--- src/rtl/fifo_pkg.sv ---
// -----------------------------------------------------------------------------
// fifo_pkg
// Shared definitions for the async FIFO read and write controllers.
//   A_WIDTH  : default address width (FIFO depth = 2**A_WIDTH)
//   DEPTH    : default FIFO depth
//   bin2gray : binary -> reflected Gray code (32-bit, callers truncate)
//   gray2bin : reflected Gray code -> binary (32-bit, callers truncate)
// -----------------------------------------------------------------------------
package fifo_pkg;

    localparam int unsigned A_WIDTH = 4;
    localparam int unsigned DEPTH   = 1 << A_WIDTH;

    function automatic logic [31:0] bin2gray(input logic [31:0] bin);
        return (bin >> 1) ^ bin;
    endfunction

    // Each binary bit is the XOR of all Gray bits at and above it.
    function automatic logic [31:0] gray2bin(input logic [31:0] gray);
        logic [31:0] bin;
        bin = '0;
        for (int i = 0; i < 32; i++) begin
            bin[i] = ^(gray >> i);
        end
        return bin;
    endfunction

endpackage

--- src/rtl/gray2bin_conv.sv ---
// -----------------------------------------------------------------------------
// gray2bin_conv
// Combinational Gray-to-binary converter of width W.
// Ports:
//   gray_i  in   W   Gray-coded value
//   bin_o   out  W   binary equivalent
// -----------------------------------------------------------------------------
module gray2bin_conv #(
    parameter int unsigned W = 5
) (
    input  logic [W-1:0] gray_i,
    output logic [W-1:0] bin_o
);

    always_comb begin
        bin_o = '0;
        // XOR-prefix from the MSB down.
        for (int i = 0; i < W; i++) begin
            bin_o[i] = ^(gray_i >> i);
        end
    end

endmodule

--- src/rtl/fifo_wr_ctrl.sv ---
// -----------------------------------------------------------------------------
// fifo_wr_ctrl
// Write-side control of the async FIFO, entirely in the Clk domain.
// Ports:
//   Clk           in   1          write-domain clock
//   Resetn        in   1          synchronous active-low reset
//   wr_en         in   1          push request (accepted only while full==0)
//   rd_syn_ptr    in   a_width+1  synchronised Gray read pointer
//   clr_overflow  in   1          clears the sticky overflow flag
//   mem_we        out  1          memory write strobe (combinational)
//   wr_addr       out  a_width    memory write address
//   wr_ptr        out  a_width+1  registered Gray write pointer
//   full          out  1          registered full flag (pessimistic)
//   almost_full   out  1          registered, level >= AF_THRESH
//   wr_level      out  a_width+1  registered fill level (pessimistic)
//   overflow      out  1          sticky write-while-full flag
// -----------------------------------------------------------------------------
module fifo_wr_ctrl
    import fifo_pkg::*;
#(
    parameter int unsigned a_width   = A_WIDTH,
    parameter int unsigned AF_THRESH = 12
) (
    input  logic               Clk,
    input  logic               Resetn,
    input  logic               wr_en,
    input  logic [a_width:0]   rd_syn_ptr,
    input  logic               clr_overflow,
    output logic               mem_we,
    output logic [a_width-1:0] wr_addr,
    output logic [a_width:0]   wr_ptr,
    output logic               full,
    output logic               almost_full,
    output logic [a_width:0]   wr_level,
    output logic               overflow
);

    localparam int unsigned PW = a_width + 1;

    logic [PW-1:0] wr_bin_q, wr_bin_d;
    logic [PW-1:0] wr_ptr_q, wr_ptr_d;
    logic [PW-1:0] level_q, level_d;
    logic          full_q, full_d;
    logic          af_q, af_d;
    logic          ovf_q, ovf_d;
    logic [PW-1:0] rd_bin;
    logic [PW-1:0] full_gray;
    logic          push;

    gray2bin_conv #(
        .W (PW)
    ) u_rd_g2b (
        .gray_i (rd_syn_ptr),
        .bin_o  (rd_bin)
    );

    assign push = wr_en & ~full_q;

    // Full when the write pointer is one lap ahead: Gray form inverts the top two bits.
    assign full_gray = {~rd_syn_ptr[a_width -: 2], rd_syn_ptr[a_width-2:0]};

    always_comb begin
        wr_bin_d = wr_bin_q + PW'(push);
        wr_ptr_d = PW'(bin2gray(32'(wr_bin_d)));
        full_d   = (wr_ptr_d == full_gray);
        level_d  = wr_bin_d - rd_bin;
        af_d     = (32'(level_d) >= AF_THRESH);
        // A new overflow event wins over a simultaneous clear.
        ovf_d    = (wr_en & full_q) | (ovf_q & ~clr_overflow);
    end

    always_ff @(posedge Clk) begin
        if (!Resetn) begin
            wr_bin_q <= '0;
            wr_ptr_q <= '0;
            level_q  <= '0;
            full_q   <= 1'b0;
            af_q     <= 1'b0;
            ovf_q    <= 1'b0;
        end else begin
            wr_bin_q <= wr_bin_d;
            wr_ptr_q <= wr_ptr_d;
            level_q  <= level_d;
            full_q   <= full_d;
            af_q     <= af_d;
            ovf_q    <= ovf_d;
        end
    end

    // The strobe is suppressed while reset is held so no write lands in a reset cycle.
    assign mem_we      = push & Resetn;
    assign wr_addr     = wr_bin_q[a_width-1:0];
    assign wr_ptr      = wr_ptr_q;
    assign full        = full_q;
    assign almost_full = af_q;
    assign wr_level    = level_q;
    assign overflow    = ovf_q;

endmodule

--- config.mk ---
export PLATFORM = asap7
export DESIGN_NAME = fifo_wr_ctrl
export DESIGN_NICKNAME = d
export VERILOG_FILES = /design/src/rtl/fifo_pkg.sv /design/src/rtl/gray2bin_conv.sv /design/src/rtl/fifo_wr_ctrl.sv
export SDC_FILE = /design/constraint.sdc
export NUM_CORES = 1
export LEC_CHECK = 0
export BUFFER_PORTS_ARGS = -buffer_cell BUFx2_ASAP7_75t_R
export CAP_MARGIN = 20
export CORE_UTILIZATION = 41
export CORNER = TC
export CTS_BUF_LIST = BUFx2_ASAP7_75t_R
export DETAILED_ROUTE_END_ITERATION = 10
export GPL_TIMING_DRIVEN = 0
export HOLD_SLACK_MARGIN = 2.0
export PLACE_DENSITY = 0.66
export RECOVER_POWER = 100
export SYNTH_ARGS = -nofsm -noshare
export SYNTH_HDL_FRONTEND = slang
export SYNTH_HIERARCHICAL = 1
export SYNTH_MINIMUM_KEEP_SIZE = 0
export SYNTH_SLANG_ARGS = --single-unit
--- constraint.sdc ---
# times in ps, capacitances in fF
create_clock -name Clk -period 440 [get_ports Clk]
set_input_delay 22 -clock Clk [delete_from_list [all_inputs] [get_ports Clk]]
set_output_delay 22 -clock Clk [all_outputs]
set_load 5 [all_outputs]
* Word-level counts from Yosys, hierarchy flattened
Index checks and enable logic that the tools add are counted.
Operators by class: equal/unequal tests 1, reduce and logical (&&, ||, !) cells 5, bitwise operators 9, order comparisons 1, add/sub/neg operators 2
Operators with widths (count):
- XOR reduction 5 bit | 5
- adder 5 x 1 -> 5 bit | 1
- equality test 5 bit | 1
- >= comparator 5 x 4 -> 1 bit, second input constant | 1
- subtractor 5 bit | 1
- XOR 4 x 5 -> 5 bit | 1
- bitwise AND 1 bit | 4
- NOT 1 bit | 2
- NOT 2 bit | 1
- OR 1 bit | 1
Word-level totals: output and inout port bits 18, flip-flop bits (word level) 18, bits of input ports 9

* Depth between registers and ports, before layout
Gate-level depths: netlist (run 1).
depth in word-level cells 5, depth in mapped cells 10, depth with buffers taken out 10

* Modules after synthesis
The synthesis (run 1) kept the hierarchy.
Modules (own cells, without submodules):
- fifo_wr_ctrl | instances 1, area each 13.253 µm², cells each 95
- gray2bin_conv | instances 1, area each 0.977 µm², cells each 7

* Worst setup path before layout (run 1)
Ideal clock, no wire load.
path kind reg2reg, start register full_q (netlist: full), end register af_q (netlist: almost_full), arrival time 340.5 ps, path slack 79.2 ps, clock period less this slack 360.8 ps, data required time 419.7 ps, path buffers 0, stages on the path, launching flop included 10, path through DFFHQNx1 -> NAND2x2 -> NOR2x1 -> XNOR2x2 -> FAx1 -> FAx1 -> XNOR2x2 -> XNOR2x2 -> AND2x4 -> AO221x2
Between the ends: longest elaborated chain between the ends 5
Ends and longest elaborated chain:
- from (decl) | RTL line fifo_wr_ctrl.sv:43 | logic full_q, full_d;
- from (signal assigned) | RTL line fifo_wr_ctrl.sv:84 | full_q <= full_d;
- NOT 1 bit | RTL line fifo_wr_ctrl.sv:57 | assign push = wr_en & ~full_q;
- bitwise AND 1 bit | RTL line fifo_wr_ctrl.sv:57
- adder 5 x 1 -> 5 bit | RTL line fifo_wr_ctrl.sv:63 | wr_bin_d = wr_bin_q + PW'(push);
- named net wr_bin_d[1] | RTL line fifo_wr_ctrl.sv:40 | logic [PW-1:0] wr_bin_q, wr_bin_d;
- subtractor 5 bit | RTL line fifo_wr_ctrl.sv:66 | level_d = wr_bin_d - rd_bin;
- >= comparator 5 x 4 -> 1 bit | RTL line fifo_wr_ctrl.sv:67 | af_d = (32'(level_d) >= AF_THRESH);
- to (signal assigned) | RTL line fifo_wr_ctrl.sv:78 | af_q <= 1'b0;
- to (signal assigned) | RTL line fifo_wr_ctrl.sv:85 | af_q <= af_d;
- to (decl) | RTL line fifo_wr_ctrl.sv:44 | logic af_q, af_d;
The timed path passes the listed nets, and every way through them passes these cells. A chain may end at the register's enable or synchronous reset.

* Final worst setup path (run 1)
Same ends and word-level chain as after synthesis.

==> results of run 1 <==
==> cell families (layout without fill, tap and decap cells) <==
family                     Yosys count  after routing  share of synthesized area [%]
adders and majority gates            2              2                           2.87
xor gates and xnor gates            21             21                           24.3
DFF                                 17             17                           34.8
buffers and inverters               24             55                           8.91
and+or+nand+nor                     30             30                           21.3
AOI/OAI and AO/OA                    8              8                           7.79
==> cell usage in the layout (no fill, tap or decap) <==
master	netlist	final
BUFx2	3	34
NOR2x1	7	7
OA22x2	1	1
FAx1	2	2
XOR2x2	4	4
OAI22x1	1	1
DFFHQNx1	17	17
AND3x1	2	2
AND4x1	2	2
XOR2x1	2	2
OR2x4	1	1
INVx5	1	1
OA31x2	1	1
NAND2x1	2	3
OAI21x1	1	1
AO21x1	1	1
AND2x2	12	13
XNOR2x1	4	4
XNOR2x2	11	11
OA21x2	1	1
AO22x1	1	1
AND5x1	0	1
INVx1	17	18
OR5x1	1	1
AO221x2	1	1
INVx3	2	2
==> sequential cells by signal, summed over array words and instances, names as in the netlist <==
register	count
almost_full	1
wr_bin_q	5
wr_ptr	4
wr_level	5
overflow	1
full	1
==> worst max path at each step <==
stage | start | to | slack [ps] | depth (start not counted)
6_report | full | almost_full | 55 | 9
2_1_floorplan | full | almost_full | 79 | 9
3_3_place_gp | full | almost_full | 63 | 9
4_1_cts | full | almost_full | 59 | 9
3_5_place_dp | full | almost_full | 62 | 9
5_1_grt | full | almost_full | 39 | 9
==> layout make-up <==
cell class | count | area [sq um]
fillers | 184 | 15.7
multi-input cells | 61 | 7.71
flip-flops and latches | 17 | 4.96
repair buffers | 27 | 1.97
well taps | 42 | 1.22
inverters | 21 | 1.04
clock buffers | 4 | 0.292
plain buffers | 3 | 0.219
==> cell usage after synthesis (all sizes together) (2+ instances only) <==
cell type / number / area share, %
AND4: 2 / 1.4
XOR2: 6 / 7.0
AND2: 13 / 8.4
XNOR2: 15 / 17
BUF: 3 / 1.5
FA: 2 / 2.9
AND3: 2 / 1.2
NOR2: 7 / 4.3
DFFHQN: 17 / 35
INV: 21 / 7.4
NAND2: 3 / 2.3
==> per-layer routing <==
metal | track usage [%] | up-vias | share of wire [%]
M7 | 0 | - | 0
M3 | 9.52 | 43 | 48
M2 | 8.60 | 438 | 35
M1 | - | 356 | -
M4 | 2.36 | 20 | 9.3
M5 | 3.17 | 0 | 6.9
M6 | 0 | 0 | 0
==> stage by stage <==
step / utilization [%] / hold slack, ps / instance area, sq um / setup slack, ps
4_1_cts: 53.4 / 2.53 / 17.6 / 59.3
3_3_place_gp: 52.5 / 55.5 / 17.4 / 62.9
3_5_place_dp: 52.5 / 55.9 / 17.4 / 61.6
6_report: 52.6 / 15.8 / 17.4 / 54.6
2_1_floorplan: - / 28.1 / 14.2 / 79.2
5_1_grt: 52.6 / 12.6 / 17.4 / 39.2
==> power breakdown <==
| group | switching (mW) | total (mW) | internal, mW |
|---|---|---|---|
| combinational | 0.0269 | 0.0516 | 0.0246 |
| sequential | 0.00234 | 0.0558 | 0.0535 |
| clock | 0.0136 | 0.0229 | 0.00928 |
| total | 0.0428 | 0.130 | 0.0874 |
==> what timing repair did <==
item	CTS	global route
resized for setup	0	0
hold buffers	0	1
hold endpoints to repair	0	1
==> worst max-delay path, stage by stage (launching register included) <==
cell	delay, ps
DFFHQNx1	69
NAND2x1	37
NOR2x1	30
XNOR2x2	40
FAx1	36
FAx1	38
XNOR2x2	43
XNOR2x2	28
AND2x2	20
AO221x2	30
==> run metrics, run 1 <==
status=complete, no violations; R2R cell count=9; final layout net count=between 100 and 150; Pwr Density=7480 nW/um^2; WL M4=~20 um; max-cap violation count=0; total grt overflow=0; synthesized net count=113; vias post-DR=between 800 and 900; Diodes inserted=0; Worst Path Arrival=418 ps; Hold Path Stages=4; pin slew with the least headroom to its limit=approximately 80 ps; maximum number of pins on one net before global-route repair=11; final setup fails=0; Pleak=between 10 and 15 nW; critical path endpoint category=flop; RSZ-0062 raised after global routing=false; Hold EP=overflow; port buffer count=26; clock transition at the registers of the reported paths=around 28 ps; Period minus WS final=between 300 and 400 ps; first-pass iteration count of the detailed router=2; Clock Skew=3.11 ps; Detailed Place HPWL=between 150 and 200 um; FF+latch count, synth=17; vias per cell=~4.9; Hold WC Path Type=input pin to flop; Required @ worst endpoint=around 470 ps; Initial Util=approximately 43%; Post-synth ARST share=0%; global-route wire length before repair=between 300 and 400 um; r2r setup slk=55 ps; Slew headroom=roughly 75%; FF-to-FF Start=full; min-delay src=clr_overflow; Max clock buf depth=2; Final Wtd Congestion=around 0.46; Tcrit/Tclk final=87.6%; Die Width=roughly 7.9 um; Cell Area, Synth=14.2 sq um; H-tree levels=1; Reg2Reg Capture Point=almost_full; Cell Rows=21; core area=between 30 and 40 sq um; M3 wire length=~100 um; Power, Total=about 0.13 mW; synth warn=33; total die area=62.3 sq um; Max VDD drop=between 4 and 5 mV; Avg WL per Cell=~1.2 um; TritonCTS Buffers=3; crit start category=flop; final hold violation count=0; synth unique cells=29; clock sink count=17; Root Driver=BUFx2; placed cell count=between 150 and 200; register area share after synthesis=between 30% and 40%; crit path kind=flop to flop; drt initial violations=7; Synth Flop Type=DFFHQNx1; Post-CTS Setup Inserts=0; CTS tree=built; Mapped Cells=around 100; vias in the first global route=~870; ANT nets after route=0; syn avg cell area=approximately 0.14 sq um; area delta synth->final=22.3%; Worst-Skew Late Latency=44 ps; final wirelength=between 200 and 250 um; share of cells above drive strength 1=roughly 53%; Fin Setup TNS=0 ps; Die Y=7.89 um; io pins=27; DRC Markers=0; Routed M2 length=roughly 76 um; final non-filler cell total=175; Max Clock Freq=between 2 and 3 GHz; Max Fanout on Critical Path=5; GRT Util Overall=between 4 and 5%; Slew Limit Fails=0
Power figures use the tool's default switching activity.
==> run 2, diff against run 1 <==
CORE_UTILIZATION = 33   (was 41)
PLACE_DENSITY = 0.56   (was 0.66)
==> run metrics, run 2 (same netlist as run 1, synthesis figures left out) <==
vias in the first global route=856 (was 867); Worst-Skew Late Latency=45 ps (was 44 ps); placed cell count=176 (was 170); R2R cell count=9 (unchanged); Max clock buf depth=2 (unchanged); Hold Path Stages=4 (unchanged); vias per cell=4.51 (was 4.90); Final Cell Area=17.6 sq um (was 17.4 sq um); Critical Path Most Common Cell=XNOR2x2 (unchanged); pin slew with the least headroom to its limit=79.8 ps (was 79.9 ps); Slew Limit Fails=0 (unchanged); CTS tree=built (unchanged); core area=42.3 sq um (was 33.1 sq um); final layout net count=145 (unchanged); most frequent cells in the layout=BUFx2, INVx1, DFFHQNx1 (unchanged); Pleak=14.6 nW (about the same); Pwr Density=7340 nW/um^2 (was 7480 nW/um^2); Max VDD drop=1.38 mV (was 4.19 mV); M3 wire length=95 um (was 103 um); DP Area=17.5 sq um (was 17.4 sq um); r2r setup slk=57 ps (was 55 ps); io pins=27 (unchanged); total grt overflow=0 (unchanged); Hold WC Path Type=input pin to flop (unchanged); clock sink count=17 (unchanged); Slew headroom=75.1% (was 75.0%); CP delay by family, top=XOR/XNOR gates (unchanged); Required @ worst endpoint=476 ps (was 472 ps); cell chain of the critical path=NAND2x1, NOR2x1, XNOR2x2, FAx1, FAx1, XNOR2x2, XNOR2x2, AND2x2, AO221x2 (unchanged); FF-to-FF Start=full (unchanged); CP max-delay cell=DFFHQNx1 (unchanged); Clock Skew=3.52 ps (was 3.11 ps); ANT nets after route=0 (unchanged); Die Width=8.57 um (was 7.89 um); final hold violation count=0 (unchanged); global-route wire length before repair=347 um (was 352 um); status=complete, no violations (unchanged); final setup fails=0 (unchanged); RSZ-0062 raised after global routing=false (unchanged); H-tree levels=1 (unchanged); vias post-DR=817 (was 857); WL M4=13 um (was 20 um); Root Driver=BUFx2 (unchanged); final non-filler cell total=181 (was 175); Tcrit/Tclk final=87.1% (was 87.6%); Period minus WS final=383 ps (was 385 ps); Diodes inserted=0 (unchanged); first-pass iteration count of the detailed router=2 (unchanged); Die Y=8.57 um (was 7.89 um); maximum number of pins on one net before global-route repair=11 (unchanged); Worst Path Arrival=419 ps (was 418 ps); Max Clock Freq=2.61 GHz (was 2.59 GHz); cts-stage hold buffer count=1 (was 0); total die area=73.4 sq um (was 62.3 sq um); Avg WL per Cell=1.17 um (was 1.23 um); Final Wtd Congestion=0.473 (was 0.460); Max Fanout on Critical Path=5 (unchanged); share of cells above drive strength 1=52.6% (unchanged); crit start category=flop (unchanged); Fin Setup TNS=0 ps (unchanged); Resized cells post-CTS=0 (unchanged); crit path kind=flop to flop (unchanged); drt initial violations=19 (was 7); Routed M2 length=82 um (was 76 um); CP peak stage delay=69 ps (about the same); Hold Slack=13.7 ps (was 15.8 ps); max-cap violation count=0 (unchanged); commonest non-fill, non-tap cell in the layout=BUFx2 (unchanged); WP buf/inv=0 (unchanged); port buffer count=26 (unchanged); min-delay src=clr_overflow (unchanged); DRC Markers=0 (unchanged); Cell Rows=24 (was 21); Initial Util=33.6% (was 43.0%); area delta synth->final=23.5% (was 22.3%); Hold EP=overflow (unchanged); critical path endpoint category=flop (unchanged); final wirelength=212 um (was 216 um); Post-CTS Setup Inserts=0 (unchanged); GRT Util Overall=3.81% (was 4.78%); TritonCTS Buffers=3 (unchanged); Reg2Reg Capture Point=almost_full (unchanged); clock transition at the registers of the reported paths=29 ps (was 28 ps); Detailed Place HPWL=187 um (was 188 um)
[run 2: final cells by class]
cell class,count,area [sq um]
fillers,213,24.8
multi-input cells,61,7.71
flip-flops and latches,17,4.96
repair buffers,27,1.97
well taps,48,1.40
inverters,21,1.04
clock buffers,3,0.219
plain buffers,3,0.219
clock inverters,1,0.0583
[run 2: metrics by stage]
stage / setup slack, ps / util, % / total power [mW]
global placement: 62.2 / 41.4 / 0.110
detailed placement: 60.8 / 41.4 / 0.110
CTS: 61.0 / 42.2 / 0.131
global route: 41.5 / 41.5 / 0.133
finish: 56.7 / 41.5 / 0.129
floorplan: 79.2 / - / 0.100
[run 2: tightest hold or removal path, stage by stage]
cell and delay, ps:
BUFx2 13, INVx1 5, AO22x1 18, AND2x2 18
[run 2: worst max-delay path by stage]
stage | start | to | slack, ps | cells after the start
detailed placement | full | almost_full | 61 | 9
finish | full | almost_full | 57 | 9
floorplan | full | almost_full | 79 | 9
global placement | full | almost_full | 62 | 9
CTS | full | almost_full | 61 | 9
global route | full | almost_full | 42 | 9
[run 2: per-layer routing]
layer	track usage [%]	vias to the layer above	share of wire [%]
M7	0	-	0
M6	0	0	0
M5	3.10	0	9.4
M4	1.76	18	6.1
M3	7.00	30	45
M2	7.00	415	39
M1	-	354	-
[run 2: where the power goes]
group / leakage (nW) / switching [mW] / internal, mW
registers: 3.80 / 0.00233 / 0.0535
clock network: 0.256 / 0.0142 / 0.00765
logic: 10.6 / 0.0266 / 0.0246
total: 14.6 / 0.0432 / 0.0858
==> run 3, diff against run 2 <==
REMOVE_ABC_BUFFERS = 1   (was unset)
==> run metrics, run 3 (same netlist as run 1, synthesis figures left out) <==
GRT Util Overall=3.89% (was 3.81%); commonest non-fill, non-tap cell in the layout=BUFx2 (unchanged); Max Clock Freq=2.64 GHz (was 2.61 GHz); Fin Setup TNS=0 ps (unchanged); core area=42.3 sq um (unchanged); clock transition at the registers of the reported paths=31 ps (was 29 ps); TritonCTS Buffers=3 (unchanged); crit path kind=flop to flop (unchanged); Worst Path Arrival=416 ps (was 419 ps); Root Driver=BUFx2 (unchanged); Max VDD drop=1.20 mV (was 1.38 mV); Period minus WS final=379 ps (was 383 ps); io pins=27 (unchanged); Reg2Reg Capture Point=almost_full (unchanged); vias per cell=4.57 (was 4.51); r2r setup slk=61 ps (was 57 ps); vias post-DR=809 (was 817); Required @ worst endpoint=477 ps (was 476 ps); Initial Util=33.6% (unchanged); H-tree levels=1 (unchanged); crit start category=flop (unchanged); final setup fails=0 (unchanged); drt initial violations=18 (was 19); timing endpoint of the critical path=almost_full (unchanged); DRC Markers=0 (unchanged); final layout net count=141 (was 145); Diodes inserted=0 (unchanged); vias in the first global route=824 (was 856); Pleak=14.3 nW (was 14.6 nW); first-pass iteration count of the detailed router=2 (unchanged); Resized cells post-CTS=0 (unchanged); Die Width=8.57 um (unchanged); Worst setup startpoint=full (unchanged); critical path endpoint category=flop (unchanged); Post-CTS Setup Inserts=0 (unchanged); clock sink count=17 (unchanged); Max Fanout on Critical Path=5 (unchanged); status=complete, no violations (unchanged); RSZ-0062 raised after global routing=false (unchanged); Die Y=8.57 um (unchanged); Tcrit/Tclk final=86.2% (was 87.1%); total grt overflow=0 (unchanged); Pwr Density=7460 nW/um^2 (was 7340 nW/um^2); area delta synth->final=21.4% (was 23.5%); R2R cell count=9 (unchanged); total die area=73.4 sq um (unchanged); max-cap violation count=0 (unchanged); Detailed Place HPWL=180 um (was 187 um); number of fill cells=211 (was 213); final wirelength=211 um (was 212 um); CTS tree=built (unchanged); DP Area=17.3 sq um (was 17.5 sq um); Clock Skew=3.43 ps (was 3.52 ps); share of cells above drive strength 1=51.2% (was 52.6%); Hold WC Path Type=input pin to flop (unchanged); Max clock buf depth=2 (unchanged); Cell Rows=24 (unchanged); Power, Total=0.129 mW (about the same); maximum number of pins on one net before global-route repair=16 (was 11); Slew headroom=76.2% (was 75.1%); FF-to-FF Start=full (unchanged); Final Wtd Congestion=0.484 (was 0.473); Final Cell Area=17.3 sq um (was 17.6 sq um); Worst-Skew Late Latency=45 ps (about the same); fin util=40.8% (was 41.5%); cts-stage hold buffer count=0 (was 1); Avg WL per Cell=1.19 um (was 1.17 um); pin slew with the least headroom to its limit=76.2 ps (was 79.8 ps); most frequent cells in the layout=BUFx2, INVx1, DFFHQNx1 (unchanged); port buffer count=26 (unchanged); global-route wire length before repair=369 um (was 347 um); Slew Limit Fails=0 (unchanged); ANT nets after route=0 (unchanged); final hold violation count=0 (unchanged)
run 3: cell types whose count changed in the layout (fill, tap and decap cells not counted):
cell / delta
BUFx2: -4
run 3: worst min-delay path by stage:
stage	start	end	slack [ps]	cells after the start
2_1_floorplan	Resetn	wr_level[3]	28	1
3_3_place_gp	clr_overflow	overflow	66	4
3_5_place_dp	clr_overflow	overflow	67	4
4_1_cts	clr_overflow	overflow	11	4
5_1_grt	clr_overflow	overflow	12	4
6_report	clr_overflow	overflow	12	4
run 3: where the power goes:
part | switching (mW) | internal [mW] | leakage [nW]
Clock | 0.0145 | 0.00765 | 0.256
Sequential | 0.00237 | 0.0535 | 3.80
Combinational | 0.0267 | 0.0242 | 10.2
Total | 0.0435 | 0.0853 | 14.3
run 3: per-layer routing:
metal / GRT usage [%] / vias up / wire (um)
M7: 0 / - / 0
M6: 0 / 0 / 0
M5: 2.07 / 0 / 15
M4: 1.70 / 16 / 17
M3: 6.71 / 46 / 85
M2: 8.67 / 401 / 93
M1: - / 346 / -
run 3: final cells by class:
type / instances / area [sq um] / share of cell area, %
Sequential cell: 17 / 4.96 / 28.7
Multi-Input combinational cell: 61 / 7.71 / 44.6
Clock inverter: 1 / 0.0583 / 0.338
Inverter: 21 / 1.04 / 5.99
Timing Repair Buffer: 26 / 1.90 / 11.0
Clock buffer: 3 / 0.219 / 1.27
Tap cell: 48 / 1.40 / 8.10
run 3: critical path, cell delays in order, from the launching register on:
cell	delay, ps
DFFHQNx1	69
NAND2x1	36
NOR2x1	29
XNOR2x2	40
FAx1	35
FAx1	39
XNOR2x2	43
XNOR2x2	28
AND2x2	20
AO221x2	31
run 3: stage by stage:
step	setup WS, ps	instances	hold WS [ps]
after floorplan	79.2	99	28.1
after global placement	63.4	173	66.1
after detailed placement	63.6	173	66.5
after CTS	64.1	177	11.2
after global routing	43.2	177	11.8
final	60.8	177	12.3
